===== src/rtl/gated_event_counter.sv =====
// gated_event_counter
//   Modulo-MODULUS up/down counter fed by the gated enable qualifier. A small
//   IDLE/RUN/HALT run-control FSM decides when counting is allowed.
//
// Ports
//   clk        rising-edge clock
//   rst        synchronous active-high reset
//   cnt_en     gated count qualifier
//   up_dn      1 = up, 0 = down
//   start      IDLE/HALT -> RUN
//   stop       RUN -> IDLE (wins over start in RUN)
//   clr        clears count, wrap_flag, tc and the edge detector; HALT -> IDLE
//   load       loads min(load_val, MODULUS-1) into count
//   load_val   load value
//   count      current count, always in 0..MODULUS-1
//   tc         one-cycle pulse aligned with the wrapped count
//   wrap_flag  sticky wrap indicator
//   running    FSM is in RUN
module gated_event_counter #(
  parameter int WIDTH        = 4,
  parameter int MODULUS      = 10,
  parameter int EDGE_MODE    = 0,
  parameter int HALT_ON_WRAP = 0
) (
  input  logic             clk,
  input  logic             rst,
  input  logic             cnt_en,
  input  logic             up_dn,
  input  logic             start,
  input  logic             stop,
  input  logic             clr,
  input  logic             load,
  input  logic [WIDTH-1:0] load_val,
  output logic [WIDTH-1:0] count,
  output logic             tc,
  output logic             wrap_flag,
  output logic             running
);

  localparam logic [WIDTH-1:0] MAX_CNT = WIDTH'(MODULUS - 1);

  typedef enum logic [1:0] {IDLE, RUN, HALT} state_t;

  state_t           state, state_nxt;
  logic             cnt_en_d;
  logic             q, cnt_go, at_end, wrap;
  logic [WIDTH-1:0] load_sat, count_nxt;

  // Qualifier: level or rising edge of cnt_en. The edge register tracks
  // cnt_en in every state so a level already high at start is not an edge.
  always_comb begin
    q = cnt_en;
    if (EDGE_MODE != 0) q = cnt_en & ~cnt_en_d;
  end

  // clr and load both outrank counting, so a count step never coincides.
  assign cnt_go   = (state == RUN) && q && !clr && !load;
  assign at_end   = up_dn ? (count == MAX_CNT) : (count == '0);
  assign wrap     = cnt_go && at_end;
  assign load_sat = (load_val > MAX_CNT) ? MAX_CNT : load_val;

  always_comb begin
    count_nxt = count;
    if (up_dn) count_nxt = at_end ? '0      : count + WIDTH'(1);
    else       count_nxt = at_end ? MAX_CNT : count - WIDTH'(1);
  end

  always_comb begin
    state_nxt = state;
    case (state)
      IDLE:    if (start) state_nxt = RUN;
      RUN:     if (stop) state_nxt = IDLE;
               else if (wrap && HALT_ON_WRAP != 0) state_nxt = HALT;
      HALT:    if (clr) state_nxt = IDLE;
               else if (start) state_nxt = RUN;
      default: state_nxt = IDLE;
    endcase
  end

  always_ff @(posedge clk) begin
    if (rst) begin
      state     <= IDLE;
      cnt_en_d  <= 1'b0;
      count     <= '0;
      tc        <= 1'b0;
      wrap_flag <= 1'b0;
    end else begin
      state    <= state_nxt;
      cnt_en_d <= clr ? 1'b0 : cnt_en;
      if (clr) begin
        count     <= '0;
        tc        <= 1'b0;
        wrap_flag <= 1'b0;
      end else if (load) begin
        count <= load_sat;
        tc    <= 1'b0;
      end else begin
        tc <= wrap;
        if (cnt_go) count <= count_nxt;
        if (wrap) wrap_flag <= 1'b1;
      end
    end
  end

  assign running = (state == RUN);

endmodule


===== config.mk =====
export PLATFORM = ihp-sg13g2
export DESIGN_NAME = gated_event_counter
export DESIGN_NICKNAME = d
export VERILOG_FILES = /design/src/rtl/gated_event_counter.sv
export SDC_FILE = /design/constraint.sdc
export NUM_CORES = 1
export LEC_CHECK = 0
export BUFFER_PORTS_ARGS = -buffer_cell sg13g2_buf_2
export CORE_AREA = 20 20 83 86
export DETAILED_ROUTE_END_ITERATION = 10
export DIE_AREA = 0 0 103 106
export PLACE_DENSITY = 0.5
export SLEW_MARGIN = 20
export SYNTH_ARGS = -nofsm -noshare
export SYNTH_HDL_FRONTEND = slang
export SYNTH_SLANG_ARGS = --single-unit

===== constraint.sdc =====
create_clock -name clk -period 0.9 [get_ports clk]
set_input_delay 0.18 -clock clk [delete_from_list [all_inputs] [get_ports clk]]
set_output_delay 0.18 -clock clk [all_outputs]
set_load 0.01 [all_outputs]

==> key figures <==
STA
  – Slew Limit Headroom: 93.8%
  – FMAX: 1140 MHz
  – Minimum clock period: 0.874 ns
  – Max-fanout violation count: 0
  – RSZ-0062 raised after global routing: yes
  – Setup Total Neg Slack: 0 ns
  – Share of the clock period used by the worst path: 97.1%
  – Final hold vios: 0
  – Min Hold Slack: 0.147 ns
  – Final-report max-slew violation count: 0
  – Final Skew: 0.00431 ns
  – Final setup violation count: 0
  – Tightest Pin Transition: 0.156 ns

Layout
  – Fillers: 266
  – Area growth, synth to finish: 36.8%
  – Diode count: 0
  – Share of cells above drive strength 1: 29.5%
  – Layout Nets: 126
  – Fin area: 1390 µm²
  – Core Util, Final: 36.8%

Global route
  – Number of global-route vias before repair: 602
  – Initial antenna violation count: 0
  – First-pass GRT wire length: 3640 µm
  – GRT Total Usage: 3.12%
  – Pin count of the biggest net entering global routing: 9
  – Total gr overflow: 0

Synthesis
  – XOR/XNOR Fraction of Synth Area: 4.29%
  – Avg Synthesized Cell Area: 14.5 µm²
  – Most common cell in the netlist: dfrbpq_1
  – Multiplexer area fraction after synthesis: 0%
  – Area leader, netlist: dfrbpq_1
  – Simple-gate portion of the synthesized area: 31.4%
  – Ys flop type: dfrbpq_1
  – Synth warn: 1
  – Compound-Gate Fraction of Synth Area: 18.6%
  – Largest family of logic cells by synthesized area: simple AND/OR/NAND/NOR gates
  – Synth Instances: 70
  – #FFs+latches synth: 8
  – Fraction of post-synthesis cell area in the top cell type by area: 38.6%
  – Post-synthesis sequential area ratio: 38.6%
  – Synthesized cell area: 1020 µm²
  – Top post-synthesis cells by area: dfrbpq_1, a21oi_1, nand2b_1
  – List of most frequent post-synthesis cells: dfrbpq_1, a21oi_1, nand2b_1, nor2_1
  – Count of cell types in the netlist: 25

Power
  – Leak: 152 nW
  – PD cells: 554 nW/µm²
  – VDD IR max: 0.00168 V

Placed design
  – Port Buffer Count: 18
  – GPL Wtd Cong: 0.502
  – DP Area: 1300 µm²
  – HPWL Detailed: 1930 µm

Die
  – Ports: 19
  – Core box area: 3770 µm²
  – Die W: 103 µm
  – Die height: 106 µm
  – Die footprint: 10,900 µm²
  – Tap cell count: 0
  – Initial core utilization: 26.9%
  – # rows: 16

Routing
  – Routed WL: 2350 µm
  – DRC Markers: 0
  – Routed wl Metal4: 100 µm
  – Metal3 routed WL: 947 µm
  – DR vias: 610
  – Metal2 Routed Length: 1310 µm
  – DRT Pass-1 Iters: 4
  – Antenna-violating nets left: 0
  – Wirelength per Cell: 21.0 µm
  – Vias per cell: 5.45
  – Initial drt markers: 36

Clock network
  – Clock sink count: 8
  – CTS tree: built
  – Clk root buf: buf_2
  – H-tree depth: 1
  – Clock Tree Buf Depth: 2
  – CTS Buf Count: 3
  – CTS clk-pin slew, worst paths: 0.06 ns
  – Worst-skew pair later-pin latency: 0.16 ns

Setup path
  – Worst path required time: 0.95 ns
  – Worst EP arrival: 0.92 ns
  – Kind of critical path: reg2reg
  – CP Launch Type: flip-flop
  – CP endpoint kind: flip-flop
  – CP max FO: 4

Worst hold path
  – Tightest Hold Check Type: in2reg

Job
  – Max-Cap Viols: 0

Outcome
  – Status: complete, no violations
[worst paths after layout]
kind / depth (start not counted) / startpoint / end / slack [ns]
hold reg to reg: 2 / wrap_flag / wrap_flag / 0.30
setup / recovery: 5 / state[1] / count[1] / 0.03
hold / removal: 2 / start / state[1] / 0.15
setup reg to reg: 5 / state[1] / count[1] / 0.03
[critical path, cell delays in order, from the launching register on]
cell and delay, ns:
dfrbpq_1 0.19, nand2b_2 0.11, or2_1 0.15, buf_2 0.10
o21ai_1 0.09, a21o_1 0.12
[stage by stage]
stage / cells / setup WS (ns) / total power, mW
floorplan: 77 / 0.0404 / 0.562
global placement: 106 / -0.0609 / 0.616
detailed placement: 106 / -0.0195 / 0.615
CTS: 109 / 0.00592 / 0.771
global route: 112 / -0.0448 / 0.811
finish: 112 / 0.0258 / 0.770
[power by group]
part	total (mW)	internal, mW	switching [mW]
clock network	0.153	0.0662	0.0870
logic	0.116	0.0586	0.0571
registers	0.501	0.492	0.00926
[sequential cells by signal (all words and copies together), names as in the netlist]
signal	count
count	4
state	2
tc	1
wrap_flag	1
[cells by family after synthesis]
logic type,Yosys count
other,1
xor gates and xnor gates,3
DFF,8
AOI/OAI and AO/OA,18
buffers and inverters,8
and+or+nand+nor,32
[cell usage in the layout (no fill, tap or decap), drive strengths merged]
master / count
inv: 5
xor2: 2
nor3: 3
dfrbpq: 8
o21ai: 5
nand3b: 1
or2: 4
a22oi: 1
buf: 38
and4: 1
xnor2: 1
nor2b: 2
nor2: 6
or4: 1
tiehi: 8
and2: 2
a221oi: 3
a21oi: 7
nand4: 1
a21o: 2
nor4: 4
nand2b: 7
[cell type report]
type | instances | area [µm²] | area share [%]
multi-input combinational | 53 | 570 | 41.0
tie | 8 | 58.1 | 4.18
inverter | 5 | 27.2 | 1.96
clock buffer | 3 | 27.2 | 1.96
sequential | 8 | 397 | 28.6
timing repair buffer | 35 | 310 | 22.3
[routing by layer]
layer   global-route usage, %  part of all wire [%]
Metal2                   8.74                    55
Metal3                   4.38                    40
Metal4                 0.0460                   4.2
Metal5                      0                     0
[what timing repair did]
action	in CTS	in global routing
hold buffers	0	0
setup endpoints to repair	2	7
setup buffers	0	3
hold endpoints to repair	0	0
pin swaps	0	7
gates resized for setup	1	6
No activity file was read; power rests on OpenSTA's default activity.
